[src/rtl/clk_div_cfg_pkg.sv]
// clk_div_cfg_pkg: shared divider width macro, controller state encodings and sizing helper.
`ifndef CLK_DIV_CFG_MACROS
`define CLK_DIV_CFG_MACROS
`define CLK_DIV_WIDTH 8
`endif

package clk_div_cfg_pkg;
    localparam int CLK_DIV_WIDTH = `CLK_DIV_WIDTH;

    localparam logic [1:0] ST_IDLE   = 2'd0;
    localparam logic [1:0] ST_SETTLE = 2'd1;
    localparam logic [1:0] ST_LOCK   = 2'd2;
    localparam logic [1:0] ST_DONE   = 2'd3;

    // Wide enough to hold ratio*lock_periods-1 without overflow.
    function automatic int lock_cnt_width(input int dw, input int lp);
        return dw + $clog2(lp) + 1;
    endfunction
endpackage

[src/rtl/clk_div_cfg_ctrl_rr_arbiter2.sv]
// rr_arbiter2: two-way round-robin arbiter; pointer flips away from the winner on each update strobe.
module rr_arbiter2 (
    input  logic       i_clk,
    input  logic       i_rst,
    input  logic [1:0] i_req,
    input  logic       i_update,
    output logic       o_valid,
    output logic       o_gnt
);
    logic ptr_q;

    assign o_valid = |i_req;
    assign o_gnt   = &i_req ? ptr_q : i_req[1];

    always_ff @(posedge i_clk or posedge i_rst) begin
        if (i_rst) ptr_q <= 1'b0;
        else if (i_update) ptr_q <= ~o_gnt;
    end
endmodule

[src/rtl/clk_div_cfg_ctrl.sv]
// clk_div_cfg_ctrl: arbitrates divider ratio changes and sequences disable/settle/load/enable/lock.
module clk_div_cfg_ctrl
    import clk_div_cfg_pkg::*;
#(
    parameter int DIV_WIDTH     = CLK_DIV_WIDTH,
    parameter int SETTLE_CYCLES = 4,
    parameter int LOCK_PERIODS  = 2,
    parameter int RESET_RATIO   = 1
) (
    input  logic                 i_clk,
    input  logic                 i_rst,
    input  logic                 i_req0,
    input  logic                 i_req1,
    input  logic [DIV_WIDTH-1:0] i_ratio0,
    input  logic [DIV_WIDTH-1:0] i_ratio1,
    output logic                 o_ack0,
    output logic                 o_ack1,
    output logic                 o_nack0,
    output logic                 o_nack1,
    output logic [DIV_WIDTH-1:0] o_div_ratio,
    output logic                 o_clk_en,
    output logic                 o_busy,
    output logic                 o_locked
);
    localparam int CW = lock_cnt_width(DIV_WIDTH, LOCK_PERIODS);

    logic [1:0]           state_q, state_d;
    logic [CW-1:0]        cnt_q, cnt_d;
    logic [DIV_WIDTH-1:0] lat_q, lat_d, ratio_q, ratio_d;
    logic                 gid_q, gid_d;
    logic                 clk_en_q, clk_en_d, locked_q, locked_d, busy_q, busy_d;
    logic [1:0]           ack_q, ack_d, nack_q, nack_d;
    logic                 arb_valid, arb_gnt;
    logic [DIV_WIDTH-1:0] gnt_ratio;

    rr_arbiter2 u_arb (
        .i_clk    (i_clk),
        .i_rst    (i_rst),
        .i_req    ({i_req1, i_req0}),
        .i_update (state_q == ST_IDLE && arb_valid),
        .o_valid  (arb_valid),
        .o_gnt    (arb_gnt)
    );

    assign gnt_ratio = arb_gnt ? i_ratio1 : i_ratio0;

    always_comb begin
        state_d  = state_q;
        cnt_d    = cnt_q;
        lat_d    = lat_q;
        gid_d    = gid_q;
        ratio_d  = ratio_q;
        clk_en_d = clk_en_q;
        locked_d = locked_q;
        ack_d    = '0;
        nack_d   = '0;
        case (state_q)
            ST_IDLE: begin
                if (arb_valid) begin
                    if (gnt_ratio < DIV_WIDTH'(2)) begin
                        nack_d[arb_gnt] = 1'b1;
                    end else if (gnt_ratio == ratio_q && locked_q) begin
                        ack_d[arb_gnt] = 1'b1;
                    end else begin
                        lat_d    = gnt_ratio;
                        gid_d    = arb_gnt;
                        clk_en_d = 1'b0;
                        locked_d = 1'b0;
                        cnt_d    = CW'(SETTLE_CYCLES - 1);
                        state_d  = ST_SETTLE;
                    end
                end
            end
            ST_SETTLE: begin
                if (cnt_q == '0) begin
                    ratio_d  = lat_q;
                    clk_en_d = 1'b1;
                    cnt_d    = CW'(lat_q) * CW'(LOCK_PERIODS) - CW'(1);
                    state_d  = ST_LOCK;
                end else begin
                    cnt_d = cnt_q - CW'(1);
                end
            end
            ST_LOCK: begin
                // Ack and lock are registered on entry so they coincide with the DONE cycle.
                if (cnt_q == '0) begin
                    ack_d[gid_q] = 1'b1;
                    locked_d     = 1'b1;
                    state_d      = ST_DONE;
                end else begin
                    cnt_d = cnt_q - CW'(1);
                end
            end
            default: state_d = ST_IDLE;
        endcase
        busy_d = state_d != ST_IDLE;
    end

    always_ff @(posedge i_clk or posedge i_rst) begin
        if (i_rst) begin
            state_q  <= ST_IDLE;
            cnt_q    <= '0;
            lat_q    <= '0;
            gid_q    <= 1'b0;
            ratio_q  <= DIV_WIDTH'(RESET_RATIO);
            clk_en_q <= 1'b0;
            locked_q <= 1'b0;
            busy_q   <= 1'b0;
            ack_q    <= '0;
            nack_q   <= '0;
        end else begin
            state_q  <= state_d;
            cnt_q    <= cnt_d;
            lat_q    <= lat_d;
            gid_q    <= gid_d;
            ratio_q  <= ratio_d;
            clk_en_q <= clk_en_d;
            locked_q <= locked_d;
            busy_q   <= busy_d;
            ack_q    <= ack_d;
            nack_q   <= nack_d;
        end
    end

    assign o_ack0      = ack_q[0];
    assign o_ack1      = ack_q[1];
    assign o_nack0     = nack_q[0];
    assign o_nack1     = nack_q[1];
    assign o_div_ratio = ratio_q;
    assign o_clk_en    = clk_en_q;
    assign o_busy      = busy_q;
    assign o_locked    = locked_q;
endmodule

[config.mk]
export PLATFORM = asap7
export DESIGN_NAME = clk_div_cfg_ctrl
export DESIGN_NICKNAME = d
export VERILOG_FILES = /design/src/rtl/clk_div_cfg_pkg.sv /design/src/rtl/clk_div_cfg_ctrl_rr_arbiter2.sv /design/src/rtl/clk_div_cfg_ctrl.sv
export SDC_FILE = /design/constraint.sdc
export NUM_CORES = 1
export LEC_CHECK = 0
export BUFFER_PORTS_ARGS = -buffer_cell BUFx2_ASAP7_75t_R
export CORE_ASPECT_RATIO = 0.75
export CORE_UTILIZATION = 35
export CORNER = TC
export CTS_CLUSTER_SIZE = 14
export DETAILED_ROUTE_END_ITERATION = 10
export HOLD_SLACK_MARGIN = 15.0
export SKIP_LAST_GASP = 1
export SLEW_MARGIN = 25
export SYNTH_ARGS = -nofsm -noshare
export SYNTH_HDL_FRONTEND = slang
export SYNTH_SLANG_ARGS = --single-unit
[constraint.sdc]
# times in ps, capacitances in fF
create_clock -name i_clk -period 450 [get_ports i_clk]
set_clock_uncertainty 20 [all_clocks]
set_input_delay 67.5 -clock i_clk [delete_from_list [all_inputs] [get_ports i_clk]]
set_output_delay 67.5 -clock i_clk [all_outputs]
set_load 3 [all_outputs]
==> results of run 1 <==
[critical path: cells and delay by family, from the launching register on]
family          cells  cell delay (ps)
simple gates        5              234
flops               1               83
compound gates      2               59
[worst paths after layout]
check,start,depth (start not counted),endpoint,slack [ps]
setup reg to reg,u_arb.ptr_q,7,lat_q[0],31
hold reg to reg,cnt_q[9],1,cnt_q[9],43
hold / removal,i_rst,3,state_q[1],28
min in group i_clk,i_ratio0[6],3,lat_q[6],40
max in group asynchronous,i_rst,4,o_div_ratio[4],285
setup / recovery,u_arb.ptr_q,7,lat_q[0],31
[power groups by stage]
stage | clock network, mW | logic [mW] | registers (mW)
after detailed placement | 0 | 0.0232 | 0.0614
after CTS | 0.0781 | 0.0235 | 0.0594
after floorplan | 0 | 0.0181 | 0.0614
after global placement | 0 | 0.0232 | 0.0614
final | 0.0770 | 0.0236 | 0.0594
after global routing | 0.0815 | 0.0249 | 0.0594
[cell families (layout without fill, tap and decap cells)]
| family | count (synthesis) | in the layout | share of synthesized area [%] |
|---|---|---|---|
| xor+xnor | 9 | 9 | 3.77 |
| other cells | 1 | 37 | 0.114 |
| buf+inv | 61 | 98 | 9.10 |
| compound gates | 87 | 87 | 23.9 |
| flops | 37 | 37 | 36.6 |
| simple gates | 101 | 101 | 26.5 |
[area by class of cell]
cell class,instances,area [um^2],share of cell area (%)
sequential,37,14.0,31.4
clock buffer,8,1.06,2.38
tap,66,1.92,4.31
tie,37,1.62,3.62
inverter,48,2.11,4.73
timing repair buffer,42,3.16,7.08
multi-input combinational,197,20.7,46.5
[metal layers]
layer	share of wire, %	wire length [um]	global-route usage, %
M2	44	370	17.5
M3	45	377	12.1
M4	8.6	72	1.98
M5	2.4	20	1.24
M6	0	0	0
M7	0	0	0
[registers in the layout, indices dropped and copies added, names as in the netlist]
signal	flops
cnt_q	10
lat_q	8
o_div_ratio	8
ack_q	2
nack_q	2
state_q	2
gid_q	1
o_busy	1
o_clk_en	1
o_locked	1
u_arb.ptr_q	1
[through the flow]
step / worst slack, ps / cell area [um^2] / utilization (%) / std cells / hold WS (ps)
after CTS: 34.9 / 44.7 / 41.6 / 435 / 29.6
after floorplan: 73.4 / 39.9 / - / 332 / 39.6
after detailed placement: 32.0 / 43.5 / 40.6 / 426 / 42.7
after global placement: 37.4 / 43.5 / 40.6 / 426 / 42.8
final: 31.1 / 44.7 / 41.6 / 435 / 28.3
after global routing: 20.0 / 44.7 / 41.6 / 435 / 29.5
[repair_timing]
item / 4_1_cts / 5_1_grt
endpoints found under the hold margin: 10 / 0
gates resized for setup: 0 / 0
setup buffers: 0 / 0
hold buffers: 1 / 0
[cell usage after synthesis, types with 2 or more instances]
master	n	area (um^2)
XNOR2x2	8	1.28
DFFASRHQNx1	37	14.0
OAI21x1	4	0.467
OR4x2	2	0.233
BUFx6f	2	0.292
INVx1	47	2.06
AO22x1	3	0.394
BUFx3	3	0.262
AO21x1	24	2.10
AND2x2	7	0.612
BUFx2	6	0.437
OR2x2	8	0.700
OR3x1	14	1.22
AND3x1	15	1.31
AO32x1	9	1.05
OA211x2	6	0.700
AOI21x1	5	0.583
NAND3x1	4	0.642
OA21x2	32	3.27
AND5x1	2	0.233
AND4x1	11	1.12
NOR2x1	7	0.612
NOR3x1	3	0.481
OR4x1	5	0.510
NAND2x2	2	0.292
NAND2x1	17	1.49
==> flow_summary.json, run 1 <==
{
  "hold_violations": 0,
  "start_kind": "flop",
  "max_cap_violations": 0,
  "diodes": 0,
  "synth-async-reset-ratio_pct": 100,
  "slew_headroom_pct": 62.8,
  "power_density_nw_per_um2": 3580,
  "io_buffers": 34,
  "via_count": 2941,
  "clockBufferDepth": 2,
  "critPathMaxStageDelay_ps": 83,
  "p_int_uw": 113,
  "cts_tree": "done",
  "clkTransAtPathRegs_ps": 23,
  "fin_nets": 388,
  "ys.flop_type": "DFFASRHQNx1",
  "finalSetupTns_ps": 0,
  "grt_start_max_net_pins": 27,
  "rsz0062_at_grt": "no",
  "seqPwrFrac_pct": 37.1,
  "fp.dieH_um": 11.1,
  "die_w_um": 14.1,
  "power_uw": 160,
  "num_rows": 33,
  "drive_above_1_share_pct": 33.3,
  "crit_slowest_cell": "DFFASRHQNx1",
  "num_io_pins": 35,
  "clock_latency_ps": 56,
  "worst_pin_slew_ps": 119,
  "leakage_nw": 38.2,
  "overflow": 0,
  "grt_first_pass_wirelength_um": 1350,
  "yosysWarnings": 1,
  "firstDrtPassIters": 3,
  "via_per_inst": 6.76,
  "swShare_pct": 29.3,
  "arrival_ps": 437,
  "grt_usage_pct": 6.70,
  "fp.dieArea_um2": 156,
  "cp-end-kind": "flop",
  "finalSetupViolations": 0,
  "clock_power_share_pct": 48.1,
  "dpl.hpwl_um": 663,
  "p_sw_uw": 46.9,
  "path_max_fanout": 13,
  "yosys_register_bits": 37,
  "ys_types": 39,
  "drt_iter0_drc": 67,
  "core_area_um2": 107,
  "place.gp.congestion": 0.583,
  "grt_pass1_vias": 2763,
  "p_comb_share_pct": 14.8,
  "fmax_mhz": 2390,
  "wl_um": 842,
  "path_cells": "AND2x4 -> OR4x2 -> AO221x1 -> OR5x1 -> AND2x2 -> NAND2x2 -> OA21x2",
  "min_period_ps": 419,
  "drtAntennaViolNets": 0,
  "drv_slew": 0,
  "crit_type": "flop to flop",
  "synth_area_per_cell_um2": 0.129,
  "outcome": "completed",
  "vdd_drop_max_mv": 1.19,
  "final_cell_mix": "INVx1, DFFASRHQNx1, TIEHIx1",
  "hold_class": "primary input to asynchronous set/reset pin",
  "final.period_utilization_pct": 93.1,
  "cts_inserted_buffers": 5,
  "area_growth_syn_to_layout_pct": 16.6,
  "n_fill_cell": 574,
  "synthesis.area_um2": 38.3,
  "syn_inst": 296,
  "drc_errors": 0,
  "final_common_cell": "INVx1",
  "initial_core_util_pct": 35.7,
  "crit_required_ps": 469,
  "wl_per_cell_um": 1.94,
  "root_buffer": "BUFx4",
  "ys_seq_area_share_pct": 36.6,
  "htree_num_levels": 2,
  "cts_sinks": 37
}
Power figures use the tool's default switching activity.
==> inputs of run 2 (changes only) <==
CTS_BUF_LIST = BUFx4_ASAP7_75t_R BUFx8_ASAP7_75t_R   (was unset)
RECOVER_POWER = 50   (was unset)
==> run 2 against run 1 <==
Against the previous run: non-clock buffer count unchanged; maximum frequency decreased by 0.41%; count of clock-buffer cells in the layout fell by 1; worst hold slack lost 0.44 ps; utilization fell by 0.15 points; die area unchanged; combinational power about the same; wire length grew 0.12%; worst setup slack lost 1.7 ps; critical path depth unchanged; global-route usage is essentially flat; via count increased by 1.1%; critical path type unchanged; largest cell class unchanged; largest power group unchanged; highest routed layer unchanged.
==> flow_summary.json, run 2 (same netlist as run 1, synthesis figures left out) <==
{
  "start_kind": "flop",
  "via_count": 2973,
  "io_buffers": 34,
  "root_buffer": "BUFx4",
  "outcome": "completed",
  "finalSetupViolations": 0,
  "max_cap_violations": 0,
  "multi_input_area_um2": 20.7,
  "hold_violations": 0,
  "die_w_um": 14.1,
  "arrival_ps": 439,
  "fmax_mhz": 2380,
  "dr_wl_m3_um": 377,
  "cp-end-kind": "flop",
  "cts_sinks": 37,
  "cts_tree": "done",
  "startpoint": "u_arb.ptr_q",
  "clockBufferDepth": 2,
  "path_cells": "AND2x4 -> OR4x2 -> AO221x1 -> OR5x1 -> AND2x2 -> NAND2x2 -> OA21x2",
  "rsz0062_at_grt": "no",
  "wl_per_cell_um": 1.94,
  "reg2reg_depth": 7,
  "r2r_slack_ps": 29,
  "worst_slack_ps": 29.3,
  "grt_start_max_net_pins": 27,
  "grt_pass1_vias": 2766,
  "firstDrtPassIters": 3,
  "num_rows": 33,
  "routed-wl-m4_um": 81,
  "critical_path_depth": 7,
  "diodes": 0,
  "drtAntennaViolNets": 0,
  "crit_type": "flop to flop",
  "fin_nets": 388,
  "clock_latency_ps": 56,
  "power_uw": 151,
  "grt_usage_pct": 6.73,
  "power_density_nw_per_um2": 3390,
  "critPathMaxStageDelay_ps": 84,
  "core_area_um2": 107,
  "num_io_pins": 35,
  "drc_errors": 0,
  "leakage_nw": 37.9,
  "drt_iter0_drc": 70,
  "area_growth_syn_to_layout_pct": 16.2,
  "drv_slew": 0,
  "r2r-start": "u_arb.ptr_q",
  "final_cell_mix": "INVx1, DFFASRHQNx1, TIEHIx1",
  "vdd_drop_max_mv": 1.17,
  "grt_first_pass_wirelength_um": 1350,
  "drive_above_1_share_pct": 33.3,
  "m2_length_um": 364,
  "via_per_inst": 6.83,
  "fp.dieArea_um2": 156,
  "worst_pin_slew_ps": 119,
  "regArea_um2": 14.0,
  "fp.dieH_um": 11.1,
  "crit_slowest_cell": "DFFASRHQNx1",
  "min_period_ps": 421,
  "n_fill_cell": 578,
  "slew_headroom_pct": 62.7,
  "critPathCapture": "lat_q[0]",
  "wl_um": 843,
  "post_cts_resized": 0,
  "cts_inserted_buffers": 5,
  "final_common_cell": "INVx1",
  "overflow": 0,
  "r2r_end": "lat_q[0]",
  "critPathTopFamily": "simple AND/OR/NAND/NOR gates",
  "initial_core_util_pct": 35.7,
  "final.period_utilization_pct": 93.5,
  "hold_class": "primary input to asynchronous set/reset pin",
  "place.gp.congestion": 0.583,
  "dp_slack_ps": 32.0,
  "largest_reg_flops": 10,
  "dpl.hpwl_um": 663,
  "clkTransAtPathRegs_ps": 23,
  "path_max_fanout": 13,
  "crit_required_ps": 469,
  "htree_num_levels": 2,
  "crit_buf_inv": 0,
  "top_register": "cnt_q",
  "finalSetupTns_ps": 0
}
==> run 2: worst min path at each step <==
| stage | start | endpoint | slack, ps | depth (start not counted) |
|---|---|---|---|---|
| floorplan | cnt_q[9] | cnt_q[9] | 40 | 1 |
| global placement | cnt_q[9] | cnt_q[9] | 43 | 1 |
| detailed placement | cnt_q[9] | cnt_q[9] | 43 | 1 |
| CTS | i_rst | state_q[1] | 29 | 3 |
| global route | i_rst | cnt_q[8] | 29 | 3 |
| finish | i_rst | state_q[1] | 28 | 3 |
==> run 2: where the power goes <==
part           switching, mW  internal [mW]  total (mW)
Clock                 0.0326         0.0354      0.0681
Sequential                 0         0.0594      0.0594
Combinational         0.0140        0.00953      0.0236
==> run 2: layout make-up <==
| cell class | instances | area share (%) |
|---|---|---|
| clock buffer | 7 | 1.93 |
| clock inverter | 1 | 0.131 |
| inverter | 48 | 4.75 |
| multi-input combinational | 197 | 46.6 |
| sequential | 37 | 31.5 |
| tap | 66 | 4.33 |
| tie | 37 | 3.64 |
| timing repair buffer | 42 | 7.08 |
==> run 2: per-layer routing <==
metal	GRT usage, %	part of all wire, %	vias up
M1	-	-	1137
M2	17.5	43	1644
M3	12.2	45	159
M4	2.01	9.6	33
M5	1.32	2.4	0
M6	0	0	0
M7	0	0	-
==> run 2: what timing repair did <==
action,4_1_cts,5_1_grt
hold buffers,1,0
endpoints found under the setup margin,0,0
endpoints found under the hold margin,10,0
setup buffers,0,0
==> run 2: worst register-to-register path, delay by kind of cell, from the launching register on <==
| family | cells | stage delay (ps) |
|---|---|---|
| compound gates | 2 | 61 |
| flops | 1 | 84 |
| simple gates | 5 | 239 |
==> run 2: per-stage QoR <==
stage / hold slack, ps / cell area [um^2] / util (%) / std cells
after floorplan: 39.6 / 39.9 / - / 332
after global placement: 42.8 / 43.5 / 40.6 / 426
after detailed placement: 42.7 / 43.5 / 40.6 / 426
after CTS: 29.5 / 44.5 / 41.5 / 435
after global routing: 29.1 / 44.5 / 41.5 / 435
final: 27.8 / 44.5 / 41.5 / 435
==> inputs of run 3 (changes only) <==
ABC_AREA = 1   (was unset)
SYNTH_HIERARCHICAL = 1   (was unset)
SYNTH_MINIMUM_KEEP_SIZE = 0   (was unset)
==> run 3 against run 2 <==
Against the previous run: combinational power grew 23%; cell count increased by 6.9%; non-clock buffer count rose by 1; critical endpoint is now o_clk_en; largest power group unchanged.
==> flow_summary.json, run 3 <==
{
  "outcome": "completed",
  "ys_seq_area_share_pct": 33.3,
  "yosysMostFrequentCell": "INVx1",
  "drive_above_1_share_pct": 28.0,
  "hold_violations": 0,
  "dp_slack_ps": 29.8,
  "critPathTopFamily": "simple AND/OR/NAND/NOR gates",
  "largest_reg_flops": 10,
  "worst_slack_ps": 44.5,
  "min_period_ps": 405,
  "grt_pass1_vias": 2552,
  "hold_class": "primary input to asynchronous set/reset pin",
  "dpl.hpwl_um": 646,
  "clockBufferDepth": 2,
  "wl_um": 784,
  "cts_sinks": 37,
  "io_buffers": 34,
  "drv_slew": 0,
  "drc_errors": 0,
  "ys_top_cells_by_area": "DFFASRHQNx1, OAI21x1, NOR2x1",
  "cp-end-kind": "flop",
  "path_max_fanout": 23,
  "fp.dieH_um": 11.5,
  "initial_core_util_pct": 36.3,
  "arrival_ps": 425,
  "cts_inserted_buffers": 5,
  "path_cells": "AOI21x1 -> BUFx6f -> NOR2x1 -> OAI21x1 -> NAND2x1 -> NOR3x1 -> INVx1 -> OAI21x1 -> OR2x2 -> OA21x2",
  "area_growth_syn_to_layout_pct": 15.1,
  "final.period_utilization_pct": 90.1,
  "cts_tree": "done",
  "crit_type": "flop to flop",
  "yosysWarnings": 33,
  "rsz0062_at_grt": "no",
  "fmax_mhz": 2470,
  "root_buffer": "BUFx4",
  "grt_usage_pct": 5.89,
  "yosysTopAreaCell": "DFFASRHQNx1",
  "overflow": 0,
  "start_kind": "flop",
  "ys_types": 33,
  "via_count": 2763,
  "num_rows": 34,
  "final_common_cell": "INVx1",
  "top_register": "cnt_q",
  "leakage_nw": 40.5,
  "finalNonFillerCells": 465,
  "num_io_pins": 35,
  "synth_top_area_share_pct": 33.3,
  "grt_first_pass_wirelength_um": 1280,
  "htree_num_levels": 2,
  "synth_area_per_cell_um2": 0.132,
  "critPathMaxStageDelay_ps": 67,
  "yosys_register_bits": 37,
  "syn_inst": 320,
  "firstDrtPassIters": 3,
  "fp.dieArea_um2": 169,
  "crit_required_ps": 469,
  "post_cts_resized": 0,
  "r2r-start": "u_arb/ptr_q",
  "final_cell_mix": "INVx1, OAI21x1, NOR2x1",
  "diodes": 0,
  "fin_nets": 416,
  "core_area_um2": 116,
  "crit_slowest_cell": "DFFASRHQNx1",
  "cts_setup_buffers": 0,
  "drt_iter0_drc": 45,
  "clock_latency_ps": 56,
  "slew_headroom_pct": 39.8,
  "die_w_um": 14.7,
  "via_per_inst": 5.94,
  "dp_cells": 455,
  "power_uw": 155,
  "finalSetupTns_ps": 0,
  "place.gp.congestion": 0.557,
  "synth-async-reset-ratio_pct": 100,
  "max_cap_violations": 0,
  "wl_per_cell_um": 1.69,
  "drtAntennaViolNets": 0,
  "grt_start_max_net_pins": 24,
  "synthTopCellsByCount": "INVx1, OAI21x1, NOR2x1",
  "vdd_drop_max_mv": 0.951,
  "power_density_nw_per_um2": 3190,
  "n_fill_cell": 581,
  "crit_top_cell": "OAI21x1",
  "finalSetupViolations": 0,
  "ys.flop_type": "DFFASRHQNx1",
  "synthesis.area_um2": 42.1,
  "clkTransAtPathRegs_ps": 24,
  "worst_pin_slew_ps": 193,
  "startpoint": "u_arb/ptr_q",
  "crit_buf_inv": 2
}
==> run 3: cell types whose count changed after synthesis, moves of 8 or more <==
cell / delta
INVx1: +8
AOI21x1: +9
AO21x1: -12
OR3x1: -12
OAI21x1: +44
NOR2x1: +34
XOR2x2: +13
AO32x1: -9
OA21x2: -25
AND4x1: -8
AND3x1: -9
==> run 3: cell type report <==
class / instances / area (um^2) / share of cell area, %
Clock buffer: 6 / 0.685 / 1.41
Clock inverter: 2 / 0.160 / 0.331
Inverter: 60 / 2.76 / 5.69
Multi-Input combinational cell: 212 / 24.0 / 49.4
Sequential cell: 37 / 14.0 / 28.9
Tap cell: 68 / 1.98 / 4.09
Tie cell: 37 / 1.62 / 3.34
Timing Repair Buffer: 43 / 3.28 / 6.77
==> run 3: path summary, 6_finish.rpt <==
check                      slack [ps]  depth (start not counted)          end
max                                45                         10     o_clk_en
min                                19                          4  u_arb/ptr_q
max reg2reg                        45                         10     o_clk_en
min reg2reg                        40                          1        gid_q
max in group asynchronous         246                          4     cnt_q[1]
min in group i_clk                 32                          4     lat_q[0]
==> run 3: cell families (layout without fill, tap and decap cells) <==
family,Yosys count,in the layout,synth area share [%]
compound gates,83,83,22.1
xor+xnor,15,15,5.71
buf+inv,69,111,9.59
flops,37,37,33.3
other cells,2,37,0.208
simple gates,114,114,29.1
==> run 3: report_power, final <==
group,leakage [nW],switching (mW),total [mW],internal [mW]
sequential,5.93,0,0.0611,0.0610
combinational,33.6,0.0190,0.0291,0.0101
clock,1.01,0.0349,0.0644,0.0295
==> run 3: metrics by stage <==
stage | utilization (%) | cell area (um^2) | hold slack (ps)
after floorplan | - | 43.6 | 29.9
after global placement | 40.9 | 47.5 | 39.7
after detailed placement | 40.9 | 47.5 | 41.3
after CTS | 41.8 | 48.5 | 18.1
after global routing | 41.8 | 48.5 | 15.2
final | 41.8 | 48.5 | 19.1
==> run 3: layer usage <==
| layer | global-route usage (%) | share of wire [%] | routed length, um |
|---|---|---|---|
| M7 | 0 | 0 | 0 |
| M6 | 0 | 0 | 0 |
| M5 | 0.854 | 2.0 | 16 |
| M4 | 2.20 | 6.4 | 50 |
| M3 | 10.2 | 43 | 341 |
| M2 | 15.8 | 48 | 375 |
==> run 3: timing repair <==
action / 4_1_cts / 5_1_grt
hold buffers: 2 / 0
endpoints found under the setup margin: 0 / 0
endpoints found under the hold margin: 1 / 0
==> run 3: worst register-to-register path: stages, from the launching register on <==
cell and delay, ps:
DFFASRHQNx1 67, AOI21x1 29, BUFx6f 37, NOR2x1 42, OAI21x1 21, NAND2x1 14, NOR3x1 23, INVx1 15
OAI21x1 33, OR2x2 54, OA21x2 34
